$ cat src/rtl/mem_ctrl_pkg.sv
// rtl/mem_ctrl_pkg.sv - shared widths, response codes and request-size helpers for mem_ctrl
package mem_ctrl_pkg;

   localparam int ADDR_W      = 32;
   localparam int WORD_W      = 32;
   localparam int MEM_CODE_W  = 2;
   localparam int MEM_COUNT_W = 2;

   localparam logic [MEM_CODE_W-1:0] MEM_CODE_IDLE  = 2'd0;
   localparam logic [MEM_CODE_W-1:0] MEM_CODE_BUSY  = 2'd1;
   localparam logic [MEM_CODE_W-1:0] MEM_CODE_VALID = 2'd2;
   localparam logic [MEM_CODE_W-1:0] MEM_CODE_ERROR = 2'd3;

   localparam logic [MEM_COUNT_W-1:0] MEM_COUNT_NONE = 2'd0;
   localparam logic [MEM_COUNT_W-1:0] MEM_COUNT_BYTE = 2'd1;
   localparam logic [MEM_COUNT_W-1:0] MEM_COUNT_HALF = 2'd2;
   localparam logic [MEM_COUNT_W-1:0] MEM_COUNT_WORD = 2'd3;

   function automatic logic [2:0] count_bytes(input logic [MEM_COUNT_W-1:0] count);
      case (count)
         MEM_COUNT_BYTE: count_bytes = 3'd1;
         MEM_COUNT_HALF: count_bytes = 3'd2;
         MEM_COUNT_WORD: count_bytes = 3'd4;
         default:        count_bytes = 3'd0;
      endcase
   endfunction

   // Lane mask of an access starting at lane 0.
   function automatic logic [3:0] count_lanes(input logic [MEM_COUNT_W-1:0] count);
      case (count)
         MEM_COUNT_BYTE: count_lanes = 4'b0001;
         MEM_COUNT_HALF: count_lanes = 4'b0011;
         MEM_COUNT_WORD: count_lanes = 4'b1111;
         default:        count_lanes = 4'b0000;
      endcase
   endfunction

endpackage

$ cat src/rtl/mem_ctrl_if.sv
// rtl/mem_ctrl_if.sv - core request/response and RAM port bundle for mem_ctrl
interface mem_ctrl_if #(
   parameter int RAM_ADDR_W = 10
) ();
   import mem_ctrl_pkg::*;

   logic [ADDR_W-1:0]      i_req_addr;
   logic [WORD_W-1:0]      i_req_wr_data;
   logic                   i_req_wr_en;
   logic [MEM_COUNT_W-1:0] i_req_count;
   logic [WORD_W-1:0]      o_res_rd_data;
   logic [MEM_CODE_W-1:0]  o_res_code;
   logic                   o_ram_en;
   logic                   o_ram_we;
   logic [3:0]             o_ram_be;
   logic [RAM_ADDR_W-1:0]  o_ram_addr;
   logic [WORD_W-1:0]      o_ram_wr_data;
   logic [WORD_W-1:0]      i_ram_rd_data;

   modport slave (
      input  i_req_addr, i_req_wr_data, i_req_wr_en, i_req_count, i_ram_rd_data,
      output o_res_rd_data, o_res_code, o_ram_en, o_ram_we, o_ram_be, o_ram_addr, o_ram_wr_data
   );

   modport master (
      output i_req_addr, i_req_wr_data, i_req_wr_en, i_req_count, i_ram_rd_data,
      input  o_res_rd_data, o_res_code, o_ram_en, o_ram_we, o_ram_be, o_ram_addr, o_ram_wr_data
   );

endinterface

$ cat src/rtl/mem_lane_align.sv
// rtl/mem_lane_align.sv - byte-lane enables, write-lane placement and read extraction from (off, count)
module mem_lane_align
   import mem_ctrl_pkg::*;
(
   input  logic [1:0]             off,
   input  logic [MEM_COUNT_W-1:0] count,
   input  logic [WORD_W-1:0]      wr_data,
   input  logic [WORD_W-1:0]      rd_lo,
   input  logic [WORD_W-1:0]      rd_hi,
   output logic                   split,
   output logic [3:0]             be_lo,
   output logic [3:0]             be_hi,
   output logic [WORD_W-1:0]      wr_lo,
   output logic [WORD_W-1:0]      wr_hi,
   output logic [WORD_W-1:0]      rd_data
);

   logic [4:0]          sh;
   logic [3:0]          lanes;
   logic [7:0]          be_span;
   logic [2*WORD_W-1:0] wr_span;
   logic [2*WORD_W-1:0] rd_span;
   logic [WORD_W-1:0]   rd_mask;

   // Two-word spans: the low word belongs to the first access, the high word to the second.
   always_comb begin
      sh      = {off, 3'b000};
      lanes   = count_lanes(count);
      be_span = {4'b0000, lanes} << off;
      wr_span = {{WORD_W{1'b0}}, wr_data} << sh;
      rd_span = split ? {rd_hi, rd_lo} : {{WORD_W{1'b0}}, rd_hi};
      rd_mask = '0;
      for (int i = 0; i < 4; i++) begin
         rd_mask[8*i +: 8] = {8{lanes[i]}};
      end
      rd_data = WORD_W'(rd_span >> sh) & rd_mask;
   end

   assign split = |be_span[7:4];
   assign be_lo = be_span[3:0];
   assign be_hi = be_span[7:4];
   assign wr_lo = wr_span[WORD_W-1:0];
   assign wr_hi = wr_span[2*WORD_W-1:WORD_W];

endmodule

$ cat src/rtl/mem_ctrl.sv
// rtl/mem_ctrl.sv - data-memory controller: byte/half/word requests onto a word RAM, split and range handling
module mem_ctrl
   import mem_ctrl_pkg::*;
#(
   parameter int MEM_BYTES  = 4096,
   parameter int RAM_ADDR_W = 10
) (
   input  logic      clk,
   input  logic      clr,
   mem_ctrl_if.slave bus
);

   typedef enum logic [1:0] {ST_IDLE, ST_ACC0, ST_ACC1, ST_RESP} state_t;

   state_t                 state, state_nx;
   logic [RAM_ADDR_W-1:0]  wa_q;
   logic [1:0]             off_q;
   logic [MEM_COUNT_W-1:0] count_q;
   logic                   we_q;
   logic [WORD_W-1:0]      wd_q;
   logic                   err_q;
   logic [WORD_W-1:0]      lowbuf_q;

   logic [2:0]             req_bytes;
   logic [ADDR_W:0]        req_last;
   logic                   req_err;
   logic                   accept;

   logic                   split;
   logic [3:0]             be_lo, be_hi;
   logic [WORD_W-1:0]      wr_lo, wr_hi, align_rd;

   // One bit wider than the address so the last-byte sum cannot wrap.
   always_comb begin
      req_bytes = count_bytes(bus.i_req_count);
      req_last  = {1'b0, bus.i_req_addr} + {{(ADDR_W-2){1'b0}}, req_bytes} - {{ADDR_W{1'b0}}, 1'b1};
      req_err   = req_last >= (ADDR_W+1)'(MEM_BYTES);
      accept    = (bus.i_req_count != MEM_COUNT_NONE) && (state == ST_IDLE || state == ST_RESP);
   end

   mem_lane_align u_align (
      .off     (off_q),
      .count   (count_q),
      .wr_data (wd_q),
      .rd_lo   (lowbuf_q),
      .rd_hi   (bus.i_ram_rd_data),
      .split   (split),
      .be_lo   (be_lo),
      .be_hi   (be_hi),
      .wr_lo   (wr_lo),
      .wr_hi   (wr_hi),
      .rd_data (align_rd)
   );

   always_ff @(posedge clk) begin
      if (clr) begin
         state <= ST_IDLE;
      end else begin
         state <= state_nx;
      end
   end

   always_comb begin
      state_nx = state;
      case (state)
         ST_IDLE, ST_RESP: state_nx = accept ? (req_err ? ST_RESP : ST_ACC0) : ST_IDLE;
         ST_ACC0:          state_nx = split ? ST_ACC1 : ST_RESP;
         ST_ACC1:          state_nx = ST_RESP;
         default:          state_nx = ST_IDLE;
      endcase
   end

   always_ff @(posedge clk) begin
      if (clr) begin
         wa_q     <= '0;
         off_q    <= '0;
         count_q  <= '0;
         we_q     <= 1'b0;
         wd_q     <= '0;
         err_q    <= 1'b0;
         lowbuf_q <= '0;
      end else begin
         if (accept) begin
            wa_q    <= bus.i_req_addr[RAM_ADDR_W+1:2];
            off_q   <= bus.i_req_addr[1:0];
            count_q <= bus.i_req_count;
            we_q    <= bus.i_req_wr_en;
            wd_q    <= bus.i_req_wr_data;
            err_q   <= req_err;
         end
         // The first word of a split load arrives while the second is being issued.
         if (state == ST_ACC1 && !we_q) begin
            lowbuf_q <= bus.i_ram_rd_data;
         end
      end
   end

   always_comb begin
      bus.o_res_code    = MEM_CODE_IDLE;
      bus.o_res_rd_data = '0;
      bus.o_ram_en      = 1'b0;
      bus.o_ram_we      = 1'b0;
      bus.o_ram_be      = 4'b0000;
      bus.o_ram_addr    = '0;
      bus.o_ram_wr_data = '0;
      case (state)
         ST_ACC0: begin
            bus.o_res_code    = MEM_CODE_BUSY;
            bus.o_ram_en      = 1'b1;
            bus.o_ram_we      = we_q;
            bus.o_ram_be      = be_lo;
            bus.o_ram_addr    = wa_q;
            bus.o_ram_wr_data = wr_lo;
         end
         ST_ACC1: begin
            bus.o_res_code    = MEM_CODE_BUSY;
            bus.o_ram_en      = 1'b1;
            bus.o_ram_we      = we_q;
            bus.o_ram_be      = be_hi;
            bus.o_ram_addr    = wa_q + {{(RAM_ADDR_W-1){1'b0}}, 1'b1};
            bus.o_ram_wr_data = wr_hi;
         end
         ST_RESP: begin
            bus.o_res_code    = err_q ? MEM_CODE_ERROR : MEM_CODE_VALID;
            bus.o_res_rd_data = (err_q || we_q) ? '0 : align_rd;
         end
         default: ;
      endcase
   end

endmodule

$ cat src/flat_wrapper.sv
// flat-port wrapper written by rule: the top's interface ports become plain ports
module mem_ctrl_flat import mem_ctrl_pkg::*;
#(
   parameter int MEM_BYTES  = 4096,
   parameter int RAM_ADDR_W = 10
)
  (clk, clr, bus_i_req_addr, bus_i_req_wr_data, bus_i_req_wr_en, bus_i_req_count, bus_i_ram_rd_data, bus_o_res_rd_data, bus_o_res_code, bus_o_ram_en, bus_o_ram_we, bus_o_ram_be, bus_o_ram_addr, bus_o_ram_wr_data);
  mem_ctrl_if #(.RAM_ADDR_W(RAM_ADDR_W)) bus_i ();
  input  logic clk;
  input  logic clr;
  input wire logic [$bits(bus_i.i_req_addr)-1:0] bus_i_req_addr;
  input wire logic [$bits(bus_i.i_req_wr_data)-1:0] bus_i_req_wr_data;
  input wire logic [$bits(bus_i.i_req_wr_en)-1:0] bus_i_req_wr_en;
  input wire logic [$bits(bus_i.i_req_count)-1:0] bus_i_req_count;
  input wire logic [$bits(bus_i.i_ram_rd_data)-1:0] bus_i_ram_rd_data;
  output wire logic [$bits(bus_i.o_res_rd_data)-1:0] bus_o_res_rd_data;
  output wire logic [$bits(bus_i.o_res_code)-1:0] bus_o_res_code;
  output wire logic [$bits(bus_i.o_ram_en)-1:0] bus_o_ram_en;
  output wire logic [$bits(bus_i.o_ram_we)-1:0] bus_o_ram_we;
  output wire logic [$bits(bus_i.o_ram_be)-1:0] bus_o_ram_be;
  output wire logic [$bits(bus_i.o_ram_addr)-1:0] bus_o_ram_addr;
  output wire logic [$bits(bus_i.o_ram_wr_data)-1:0] bus_o_ram_wr_data;
  assign bus_i.i_req_addr = bus_i_req_addr;
  assign bus_i.i_req_wr_data = bus_i_req_wr_data;
  assign bus_i.i_req_wr_en = bus_i_req_wr_en;
  assign bus_i.i_req_count = bus_i_req_count;
  assign bus_i.i_ram_rd_data = bus_i_ram_rd_data;
  assign bus_o_res_rd_data = bus_i.o_res_rd_data;
  assign bus_o_res_code = bus_i.o_res_code;
  assign bus_o_ram_en = bus_i.o_ram_en;
  assign bus_o_ram_we = bus_i.o_ram_we;
  assign bus_o_ram_be = bus_i.o_ram_be;
  assign bus_o_ram_addr = bus_i.o_ram_addr;
  assign bus_o_ram_wr_data = bus_i.o_ram_wr_data;
  mem_ctrl #(.MEM_BYTES(MEM_BYTES), .RAM_ADDR_W(RAM_ADDR_W)) u_core (.clk(clk), .clr(clr), .bus(bus_i));
endmodule
$ cat config.mk
export PLATFORM = asap7
export DESIGN_NAME = mem_ctrl_flat
export DESIGN_NICKNAME = d
export VERILOG_FILES = /design/src/rtl/mem_ctrl_pkg.sv /design/src/rtl/mem_ctrl_if.sv /design/src/rtl/mem_lane_align.sv /design/src/rtl/mem_ctrl.sv /design/src/flat_wrapper.sv
export SDC_FILE = /design/constraint.sdc
export NUM_CORES = 1
export LEC_CHECK = 0
export BUFFER_PORTS_ARGS = -buffer_cell BUFx2_ASAP7_75t_R
export CAP_MARGIN = 25
export CORE_ASPECT_RATIO = 0.6
export CORE_MARGIN = 2
export CORE_UTILIZATION = 58
export CORNER = TC
export CTS_CLUSTER_SIZE = 20
export DETAILED_ROUTE_END_ITERATION = 12
export PLACE_DENSITY_LB_ADDON = 0.12
export SLEW_MARGIN = 10
export SYNTH_ARGS = -nofsm -noshare
export SYNTH_HDL_FRONTEND = slang
export SYNTH_SLANG_ARGS = --single-unit
$ cat constraint.sdc
# times in ps, capacitances in fF
create_clock -name clk -period 520 [get_ports clk]
set_input_delay 104 -clock clk [delete_from_list [all_inputs] [get_ports clk]]
set_output_delay 104 -clock clk [all_outputs]
set_load 2 [all_outputs]
==> qor.csv, run 1 <==
stage,metric,value,unit
status,status,completed,
cts,htree depth,3,
worst_setup_path,element type at the critical path start,flop,
floorplan,chip height,15.19,um
drt,"antenna viol nets, final",0,
synthesis,synthesized instance count,1066,
floorplan,std cell rows,40,
floorplan,Top-Level Pins,183,
hold_path,Hold WC Path Type,input pin to flop,
cts,CTS Buf Count,9,
synthesis,Unique masters post-synth,43,
floorplan,initial cell density of the core,60.28,%
timing,fin crit share,98.28,%
synthesis,"FFs w/ async S/R, synth",0,%
synthesis,Post-Syn Nets,1167,
placement,IO Port Bufs,182,
timing,Max Clock Freq,1957,MHz
synthesis,dominant synthesized flop cell,DFFHQNx1,
worst_setup_path,worst path arrival time,407,ps
placement,Final Wtd Congestion,0.6109,
timing,Hold WS,53.85,ps
flow_run,Max Cap Violations,0,
hold_path,worst hold stages,2,
power,power density over the cells,4807,nW/um^2
timing,unrepaired setup endpoints after global routing,yes,
timing,Slew Limit Fails,0,
floorplan,Core Area,200.6,sq um
drt,WL final,3329,um
cts,worst-case clock buffer depth,2,
grt,vias in the first global route,9136,
synthesis,share of the yosys chip area belonging to registers,19.77,%
drt,initial DRC count,342,
worst_setup_path,Setup crit end kind,output port,
drt,TritonRoute pass-1 iters,7,
worst_setup_path,critical path class,flop to output port,
cells_and_area,most frequent cells in the layout,"182 x BUFx2, 126 x AO21x1, 119 x OA211x2",
cells_and_area,NumNets Final,1285,
floorplan,die width,22.64,um
cells_and_area,area growth from synthesis to layout,9.959,%
timing,minimum clock period,511.1,ps
placement,dpl cells,1248,
synthesis,Yosys Warn Count,1,
cells_and_area,final core occ,66.28,%
worst_setup_path,CP required,416,ps
drt,DR vias,11071,
power,Peak VDD IR,0.001663,V
drt,via/cell ratio,8.724,
timing,Worst Skew,4.609,ps
placement,hpwl dp,2555,um
grt,gr usage total,11.06,%
cts,Clock Latency Late Sink,66,ps
synthesis,mapped cell area,120.9,sq um
floorplan,die area,343.8,sq um
cells_and_area,antenna cells,0,
cts,CTS sink count,82,
drt,DR WL/cell,2.623,um
timing,Setup-failing EPs final,0,
timing,count of final hold-check violations,0,
worst_setup_path,"reg-to-reg slack, setup",99,ps
power,Final Power,0.6392,mW
cells_and_area,final non-filler cell total,1269,
cts,# hold bufs at CTS,0,
timing,Rel. slew slack,27.25,%
cts,CTS tree,built,
grt,largest net degree at the start of global routing,78,
grt,GRT overflow,0,
cells_and_area,layout cell share with drive strength beyond 1,45.00,%
cells_and_area,layout filler cell count,1147,
power,P_leak,114.7,nW
grt,first-pass GRT wire length,4937,um
synthesis,"FF+latch count, synth",82,
drt,DRC viols,0,
cts,Clock Pin Slew Worst Setup and Hold Paths,28,ps
cts,Clock Tree Root,BUFx4,
worst_setup_path,r2r worst-path depth,6,
worst_setup_path,crit-path max FO,31,
cells_and_area,"commonest non-fill, non-tap cell in the layout",BUFx2,
timing,worst-margin pin slew,232.8,ps
synthesis,mean post-synth cell area,0.1134,sq um
## critical path, stage by stage, from the launching register on
cell	delay [ps]
DFFHQNx2	70
OR2x2	32
AO21x2	31
BUFx10	31
AO21x1	34
AND2x2	22
AO21x1	24
OR2x2	23
OA211x2	37
BUFx2	24
## logic make-up (layout without fill, tap and decap cells)
family          count (synthesis)  in the layout  synth area share (%)
compound gates                410            410                 37.61
simple gates                  387            387                 29.91
buf+inv                       158            281                 8.886
flops                          82             82                 19.77
xor+xnor                       28             28                 3.714
fa+ha+maj                       1              1                0.1085
## state kept, by name, summed over array words and instances (netlist names)
name	count
u_core.we_q	1
u_core.wd_q	32
u_core.err_q	1
u_core.lowbuf_q	32
u_core.wa_q	10
u_core.off_q	2
u_core.state	2
u_core.count_q	2
## metrics by stage
step                setup TNS (ps)  worst slack, ps  instance area (sq um)
floorplan                        0            62.48                  120.9
global placement                 0            36.34                  130.2
detailed placement               0            29.77                  130.2
CTS                              0            2.099                  132.5
global route                -2.050           -1.255                  133.0
finish                           0            8.930                  133.0
## cells in the mapped netlist, types with 2 or more instances
| library cell | instances | area share [%] |
|---|---|---|
| AND2x2 | 73 | 5.3 |
| AND3x1 | 19 | 1.4 |
| AND3x2 | 2 | 0.17 |
| AND4x1 | 11 | 0.93 |
| AND5x1 | 8 | 0.77 |
| AO21x1 | 127 | 9.2 |
| AO221x1 | 6 | 0.72 |
| AO22x1 | 19 | 2.1 |
| AO32x1 | 31 | 3.0 |
| AOI211x1 | 3 | 0.43 |
| AOI21x1 | 24 | 2.3 |
| AOI22x1 | 5 | 0.60 |
| BUFx2 | 83 | 5.0 |
| BUFx3 | 2 | 0.14 |
| BUFx4f | 4 | 0.39 |
| BUFx6f | 10 | 1.2 |
| DFFHQNx1 | 82 | 20 |
| INVx1 | 58 | 2.1 |
| NAND2x1 | 116 | 8.4 |
| NAND3x1 | 11 | 1.5 |
| NOR2x1 | 50 | 3.6 |
| NOR3x1 | 8 | 1.1 |
| OA211x2 | 119 | 11 |
| OA21x2 | 32 | 2.7 |
| OA222x2 | 8 | 1.2 |
| OA22x2 | 2 | 0.24 |
| OAI21x1 | 23 | 2.2 |
| OAI22x1 | 7 | 0.84 |
| OR2x2 | 32 | 2.3 |
| OR3x1 | 31 | 2.2 |
| OR4x1 | 16 | 1.4 |
| OR5x1 | 7 | 0.68 |
| XNOR2x2 | 21 | 2.8 |
| XOR2x2 | 7 | 0.93 |
## layout make-up
type                       instances  area [sq um]  share of cell area [%]
inverter                          59         2.654                   1.996
sequential                        82         23.95                   18.02
clock buffer                      13         1.881                   1.414
tap                               80         2.333                   1.754
timing repair buffer             206         15.57                   11.71
clock inverter                     3        0.2916                  0.2193
multi-input combinational        826         86.28                   64.89
## power by group
group	switching [mW]	total [mW]	internal, mW	leakage (nW)
Sequential	0.0195	0.231	0.211	18.7
Clock	0.0716	0.145	0.0731	2.90
Combinational	0.136	0.264	0.128	93.1
## metal layers
layer  GRT usage (%)  routed length, um  part of all wire (%)
M2             26.87               1219                    37
M3             18.67               1387                    42
M4             6.842                626                    19
M5             1.918                 95                   2.9
M6                 0                  0                     0
M7                 0                  0                     0
## repair_timing
action | in CTS | in global routing
resized for setup | 2 | 5
pin swaps | 0 | 2
setup buffers | 1 | 4
setup endpoints to repair | 4 | 25
## final timing paths
path / startpoint / endpoint
max reg2reg: u_core.state[1] / u_core.wd_q[4]
min: clr / u_core.count_q[0]
max: u_core.off_q[0] / bus_o_res_rd_data[4]
min reg2reg: u_core.err_q / u_core.err_q
No activity file was read; power rests on OpenSTA's default activity.
==> run 2: changes to the inputs <==
Settings changed: ABC_AREA set to 1, CORE_UTILIZATION 58 to 52.
Clock period 520 ps to 410 ps, I/O delays scaled along.
==> qor.csv, run 2 <==
stage,metric,value,unit,change
synthesis,"count leader, synth",AO21x1,,
cts,CTS tree,built,,
synthesis,synthesized instance count,1151,,+8.0%
drt,DR WL/cell,2.599,um,-0.91%
synthesis,leading area contributor after synthesis,DFFHQNx1,,
worst_setup_path,"reg-to-reg slack, setup",71,ps,-29 ps
cts,Clock Pin Slew Worst Setup and Hold Paths,28,ps,about the same
cts,Clock Latency Late Sink,68,ps,+2 ps
cells_and_area,area growth from synthesis to layout,18.25,%,
floorplan,std cell rows,43,,+7.5%
timing,Worst Skew,4.003,ps,-0.6066 ps
placement,Final Wtd Congestion,0.6156,,+0.77%
floorplan,chip height,15.90,um,+4.7%
cells_and_area,NumNets Final,1438,,+12%
worst_setup_path,Setup crit end kind,output port,,
drt,initial DRC count,251,,-27%
drt,M3 routed WL,1480,um,+6.7%
cells_and_area,final core occ,63.24,%,-3.0 points
timing,Setup-failing EPs final,67,,+67
cells_and_area,layout cell share with drive strength beyond 1,43.74,%,-1.3 points
worst_setup_path,r2r endpoint,u_core.wd_q[3],,
grt,vias in the first global route,9478,,+3.7%
synthesis,commonest cells in the netlist,"151 x AO21x1, 137 x INVx1, 116 x OA21x2",,
timing,Rel. slew slack,25.09,%,-2.2 points
timing,Slew Limit Fails,0,,unchanged
cts,worst-case clock buffer depth,2,,unchanged
flow_run,Max Cap Violations,0,,unchanged
drt,M4 wire length,590,um,-5.8%
timing,count of final hold-check violations,0,,unchanged
status,failing checks,setup timing,,
cts,htree depth,3,,unchanged
synthesis,mapped cell area,122.7,sq um,+1.5%
timing,fin crit share,119.1,%,
grt,gr usage total,11.23,%,+0.17 points
synthesis,Unique masters post-synth,31,,-28%
drt,"antenna viol nets, final",0,,unchanged
cts,# hold bufs at CTS,0,,unchanged
placement,Place WS,-4.528,ps,-34.30 ps
synthesis,ranking of synthesized cells by area,"DFFHQNx1 19%, AO21x1 11%, OA21x2 9.6%, NOR2x1 7.7%, OA211x2 6.1%",,
synthesis,mean post-synth cell area,0.1066,sq um,-6.0%
worst_setup_path,worst path arrival time,406,ps,about the same
floorplan,Top-Level Pins,183,,unchanged
worst_setup_path,CP required,328,ps,-88 ps
cts,Clock Tree Root,BUFx4,,
worst_setup_path,element type at the critical path start,flop,,
timing,worst-margin pin slew,239.7,ps,+6.920 ps
worst_setup_path,crit-path max FO,96,,+210%
drt,via/cell ratio,8.009,,-8.2%
synthesis,top cell type's share of synthesized area,19.48,%,-0.29 points
cells_and_area,most frequent cells in the layout,"155 x BUFx2, 147 x AO21x1, 130 x INVx1",,
power,Peak VDD IR,0.002648,V,+59%
timing,minimum clock period,488.4,ps,
timing,Max Clock Freq,2048,MHz,
hold_path,Hold WC Path Type,input pin to flop,,
worst_setup_path,r2r worst-path depth,9,,+3
drt,TritonRoute pass-1 iters,6,,-1
cells_and_area,Top Registers,"u_core.lowbuf_q: 32 flops, u_core.wd_q: 32 flops, u_core.wa_q: 10 flops",,
grt,largest net degree at the start of global routing,97,,+24%
placement,hpwl dp,2758,um,+8.0%
status,status,finished with violations,,
synthesis,dominant synthesized flop cell,DFFHQNx1,,
synthesis,Yosys Warn Count,1,,unchanged
power,P_leak,135.6,nW,+18%
synthesis,Post-Syn Nets,1252,,+7.3%
timing,unrepaired setup endpoints after global routing,yes,,
cells_and_area,antenna cells,0,,unchanged
floorplan,initial cell density of the core,53.48,%,-6.8 points
drt,DRC viols,0,,unchanged
power,power density over the cells,5845,nW/um^2,+22%
cts,CTS Buf Count,9,,unchanged
power,Final Power,0.8482,mW,+33%
synthesis,share of the yosys chip area belonging to registers,19.48,%,-0.29 points
worst_setup_path,Critical path origin,u_core.off_q[0],,
timing,setup ws final,-78.37,ps,-87.30 ps
worst_setup_path,Worst Setup EP,bus_o_res_rd_data[17],,
worst_setup_path,worst r2r src,u_core.state[1],,
placement,IO Port Bufs,182,,unchanged
drt,M2 wire length,1504,um,+23%
grt,GRT overflow,0,,unchanged
cts,CTS sink count,82,,unchanged
cells_and_area,"commonest non-fill, non-tap cell in the layout",BUFx2,,
grt,first-pass GRT wire length,5381,um,+9.0%
synthesis,"FF+latch count, synth",82,,unchanged
synthesis,"FFs w/ async S/R, synth",0,%,unchanged
floorplan,die area,378.9,sq um,+10%
floorplan,Core Area,229.5,sq um,+14%
drt,DR vias,11437,,+3.3%
floorplan,die width,23.83,um,+5.3%
worst_setup_path,critical path class,flop to output port,,
drt,WL final,3712,um,+12%
## run 2: cell types whose count changed after synthesis, moves of 15 or more
cell     change
OA21x2      +84
AO21x1      +24
AOI21x1     +19
OR2x2       -31
OA211x2     -55
AND2x2      -22
XNOR2x2     -15
NOR2x1      +58
OR3x1       -25
NAND2x1     -47
INVx1       +79
AND3x1      +50
XOR2x2      +33
## run 2: power by group
part           internal, mW  leakage (nW)  switching, mW
Clock                0.0605          2.03         0.0932
Sequential            0.267          18.6         0.0144
Combinational         0.196           115          0.218
## run 2: what timing repair did
action / in CTS / in global routing
setup buffers: 14 / 11
endpoints found under the hold margin: 0 / 0
setup endpoints to repair: 74 / 74
gates resized for setup: 69 / 42
cloned: 3 / 3
pin swaps: 18 / 16
## run 2: routing by layer
metal | vias to the layer above | share of wire, % | track usage, %
M1 | 4309 | - | -
M2 | 6023 | 41 | 28.97
M3 | 969 | 40 | 18.36
M4 | 136 | 16 | 5.318
M5 | 0 | 3.7 | 2.494
M6 | 0 | 0 | 0
M7 | - | 0 | 0
## run 2: worst max-delay path, cell delays in order (launching register included)
cell and delay [ps]:
DFFHQNx3 82, BUFx24 38, AND2x4 56, AO21x1 23, AO21x1 21, OA211x2 36, BUFx2 23
## run 2: area by class of cell
type	instances	area, sq um
well taps	86	2.508
multi-input cells	835	86.30
inverters	143	6.517
repair buffers	266	24.17
clock buffers	11	1.239
fillers	1312	84.35
flip-flops and latches	82	23.94
clock inverters	5	0.4374
## run 2: cell families after synthesis
logic type | after synthesis | share of synthesized area [%]
AOI/OAI and AO/OA | 442 | 37.50
buffers and inverters | 234 | 10.76
xor gates and xnor gates | 49 | 6.439
DFF | 82 | 19.48
and+or+nand+nor | 344 | 25.82
## run 2: worst min-delay path by stage
stage,end,cells after the start,slack (ps),startpoint
floorplan,u_core.count_q[1],2,69,u_core.count_q[1]
detailed placement,u_core.count_q[1],2,73,u_core.count_q[1]
global placement,u_core.count_q[1],2,73,u_core.count_q[1]
global route,u_core.count_q[1],2,26,clr
finish,u_core.count_q[1],2,29,clr
CTS,u_core.count_q[1],2,28,clr
## run 2: metrics by stage
| stage | cells | hold WS (ps) | instance area, sq um | setup TNS (ps) |
|---|---|---|---|---|
| floorplan | 1151 | 69.29 | 122.7 | 0 |
| global route | 1428 | 25.81 | 145.1 | -3489 |
| global placement | 1383 | 72.59 | 137.1 | 0 |
| CTS | 1416 | 27.51 | 142.5 | -1585 |
| detailed placement | 1383 | 73.39 | 137.1 | -4.528 |
| finish | 1428 | 29.07 | 145.1 | -3435 |
==> run 3: changes to the inputs <==
Settings changed: PLACE_DENSITY set to 0.8, PLACE_DENSITY_LB_ADDON 0.12 to unset.
==> qor.csv, run 3 (same netlist as run 2, synthesis figures left out) <==
stage,metric,value,unit,change
drt,initial DRC count,260,,+3.6%
cts,CTS Buf Count,9,,unchanged
cts,CTS sink count,82,,unchanged
cells_and_area,NumNets Final,1442,,+0.28%
flow_run,Max Cap Violations,0,,unchanged
placement,IO Port Bufs,182,,unchanged
drt,WL final,3748,um,+0.97%
timing,Slew Limit Fails,0,,unchanged
status,failing checks,setup timing,,
drt,DR WL/cell,2.619,um,+0.76%
drt,"antenna viol nets, final",0,,unchanged
cells_and_area,multi-input logic area,86.30,sq um,unchanged
worst_setup_path,Crit path buffers/inverters,4,,+2
power,P_leak,142.0,nW,+4.7%
hold_path,Hold Crit Endpoint,u_core.count_q[1],,
cts,# hold bufs at CTS,0,,unchanged
timing,unrepaired setup endpoints after global routing,yes,,
floorplan,initial cell density of the core,53.48,%,unchanged
cells_and_area,post-route cell area,147.4,sq um,+1.6%
cts,worst-case clock buffer depth,2,,unchanged
timing,Rel. slew slack,43.45,%,+18 points
worst_setup_path,critical path's slowest cell,DFFHQNx3,,
worst_setup_path,element type at the critical path start,flop,,
drt,M3 routed WL,1526,um,+3.1%
status,status,finished with violations,,
power,power density over the cells,5827,nW/um^2,-0.30%
grt,first-pass GRT wire length,5434,um,+0.98%
hold_path,hold path start,clr,,
placement,placed inst area,137.2,sq um,about the same
drt,DRC viols,0,,unchanged
hold_path,worst hold stages,2,,unchanged
cells_and_area,area growth from synthesis to layout,20.09,%,
cells_and_area,final non-filler cell total,1431,,+0.21%
cells_and_area,layout filler cell count,1252,,-4.6%
cts,Clock Tree Root,BUFx4,,
floorplan,Top-Level Pins,183,,unchanged
worst_setup_path,worst-path cell chain,INVx3 -> AO21x2 -> AND2x4 -> INVx5 -> BUFx12f -> AO21x1 -> AO21x1 -> AND2x2 -> OA211x2 -> BUFx6f,,
drt,TritonRoute pass-1 iters,4,,-2
grt,GRT overflow,0,,unchanged
drt,M4 wire length,714,um,+21%
grt,largest net degree at the start of global routing,63,,-35%
timing,setup ws final,-44.83,ps,+33.54 ps
placement,dpl cells,1384,,+0.072%
placement,Final Wtd Congestion,0.5738,,-6.8%
cts,htree depth,3,,unchanged
floorplan,chip height,15.90,um,unchanged
drt,DR vias,11670,,+2.0%
cells_and_area,"commonest non-fill, non-tap cell in the layout",AO21x1,,
placement,hpwl dp,2719,um,-1.4%
cts,CTS tree,built,,
timing,Setup-failing EPs final,38,,-43%
worst_setup_path,"delay-heaviest family, CP",compound AO/OA/AOI/OAI gates,,
worst_setup_path,r2r endpoint,u_core.err_q,,
worst_setup_path,critical path class,flop to output port,,
drt,M2 wire length,1330,um,-12%
worst_setup_path,worst r2r src,u_core.state[1],,
timing,count of final hold-check violations,0,,unchanged
timing,Max Clock Freq,2199,MHz,+7.4%
floorplan,die area,378.9,sq um,unchanged
timing,worst-margin pin slew,181.0,ps,-58.76 ps
hold_path,Hold WC Path Type,input pin to flop,,
cells_and_area,layout cell share with drive strength beyond 1,43.57,%,-0.17 points
worst_setup_path,Setup crit end kind,output port,,
floorplan,std cell rows,43,,unchanged
cells_and_area,Reg area,23.94,sq um,unchanged
cells_and_area,most frequent cells in the layout,"149 x AO21x1, 148 x BUFx2, 129 x INVx1",,
floorplan,die width,23.83,um,unchanged
grt,vias in the first global route,9901,,+4.5%
power,Peak VDD IR,0.002753,V,+4.0%
drt,via/cell ratio,8.155,,+1.8%
timing,Worst Skew,5.748,ps,+1.745 ps
cells_and_area,Top Registers,"u_core.lowbuf_q: 32 flops, u_core.wd_q: 32 flops, u_core.wa_q: 10 flops",,
grt,gr usage total,11.22,%,about the same
worst_setup_path,r2r worst-path depth,11,,+2
cts,Clock Pin Slew Worst Setup and Hold Paths,28,ps,about the same
worst_setup_path,most frequent CP cell,AO21x1,,
worst_setup_path,CP peak stage delay,77,ps,-5 ps
worst_setup_path,crit-path max FO,7,,-93%
worst_setup_path,CP required,328,ps,about the same
timing,minimum clock period,454.8,ps,-33.54 ps
timing,fin crit share,110.9,%,-8.2 points
worst_setup_path,"reg-to-reg slack, setup",60,ps,-11 ps
cells_and_area,antenna cells,0,,unchanged
worst_setup_path,worst path arrival time,373,ps,-34 ps
cts,Clock Latency Late Sink,68,ps,about the same
floorplan,Core Area,229.5,sq um,unchanged
-- run 3: cell types whose count changed in the layout (fill, tap and decap cells not counted), moves of 2 or more --
cell     change
BUFx2        -7
AO21x2       -2
BUFx6f      +13
NOR2x1       +4
INVx5        +2
BUFx16f      +3
AO21x1       +2
BUFx3        -8
NOR2x2       -3
INVx3        -2
-- run 3: final cells by class --
| cell class | count | area share [%] |
|---|---|---|
| multi-input cells | 836 | 58.56 |
| clock inverters | 4 | 0.4056 |
| inverters | 143 | 4.462 |
| repair buffers | 269 | 17.73 |
| clock buffers | 11 | 0.9003 |
| flip-flops and latches | 82 | 16.24 |
| well taps | 86 | 1.702 |
-- run 3: where the power goes --
part           internal [mW]  switching (mW)
Sequential             0.267          0.0140
Combinational          0.199           0.220
Clock                 0.0659          0.0936
-- run 3: metrics by stage --
| step | power (mW) | setup TNS, ps | util [%] | hold WS [ps] | setup WS, ps |
|---|---|---|---|---|---|
| 2_1_floorplan | 0.6010 | 0 | - | 69.29 | 0.1797 |
| 3_3_place_gp | 0.6713 | 0 | 59.77 | 74.24 | 7.284 |
| 3_5_place_dp | 0.6748 | -0.1359 | 59.77 | 75.20 | -0.1359 |
| 4_1_cts | 0.8424 | -1128 | 63.04 | 26.64 | -43.32 |
| 5_1_grt | 0.8832 | -1735 | 64.23 | 24.16 | -53.79 |
| 6_report | 0.8588 | -1211 | 64.23 | 28.01 | -44.83 |
-- run 3: timing repair --
item	4_1_cts	5_1_grt
setup buffers	14	7
pin swaps	23	24
setup endpoints to repair	74	75
resized for setup	104	29
gates cloned	7	5
-- run 3: worst max-delay path by stage --
| stage | startpoint | cells past startpoint | to |
|---|---|---|---|
| floorplan | u_core.off_q[0] | 10 | bus_o_res_rd_data[7] |
| global placement | bus_i_req_count[1] | 15 | u_core.state[1] |
| detailed placement | bus_i_req_count[1] | 15 | u_core.state[1] |
| CTS | u_core.off_q[0] | 10 | bus_o_res_rd_data[14] |
| global route | u_core.count_q[1] | 9 | bus_o_res_rd_data[3] |
| finish | u_core.off_q[0] | 10 | bus_o_res_rd_data[14] |
-- run 3: per-layer routing --
metal / up-vias / part of all wire (%) / track usage (%)
M4: 156 / 19 / 5.471
M6: 0 / 0 / 0
M2: 6044 / 35 / 27.61
M3: 1152 / 41 / 18.92
M5: 0 / 4.7 / 3.142
M7: - / 0 / 0
M1: 4318 / - / -
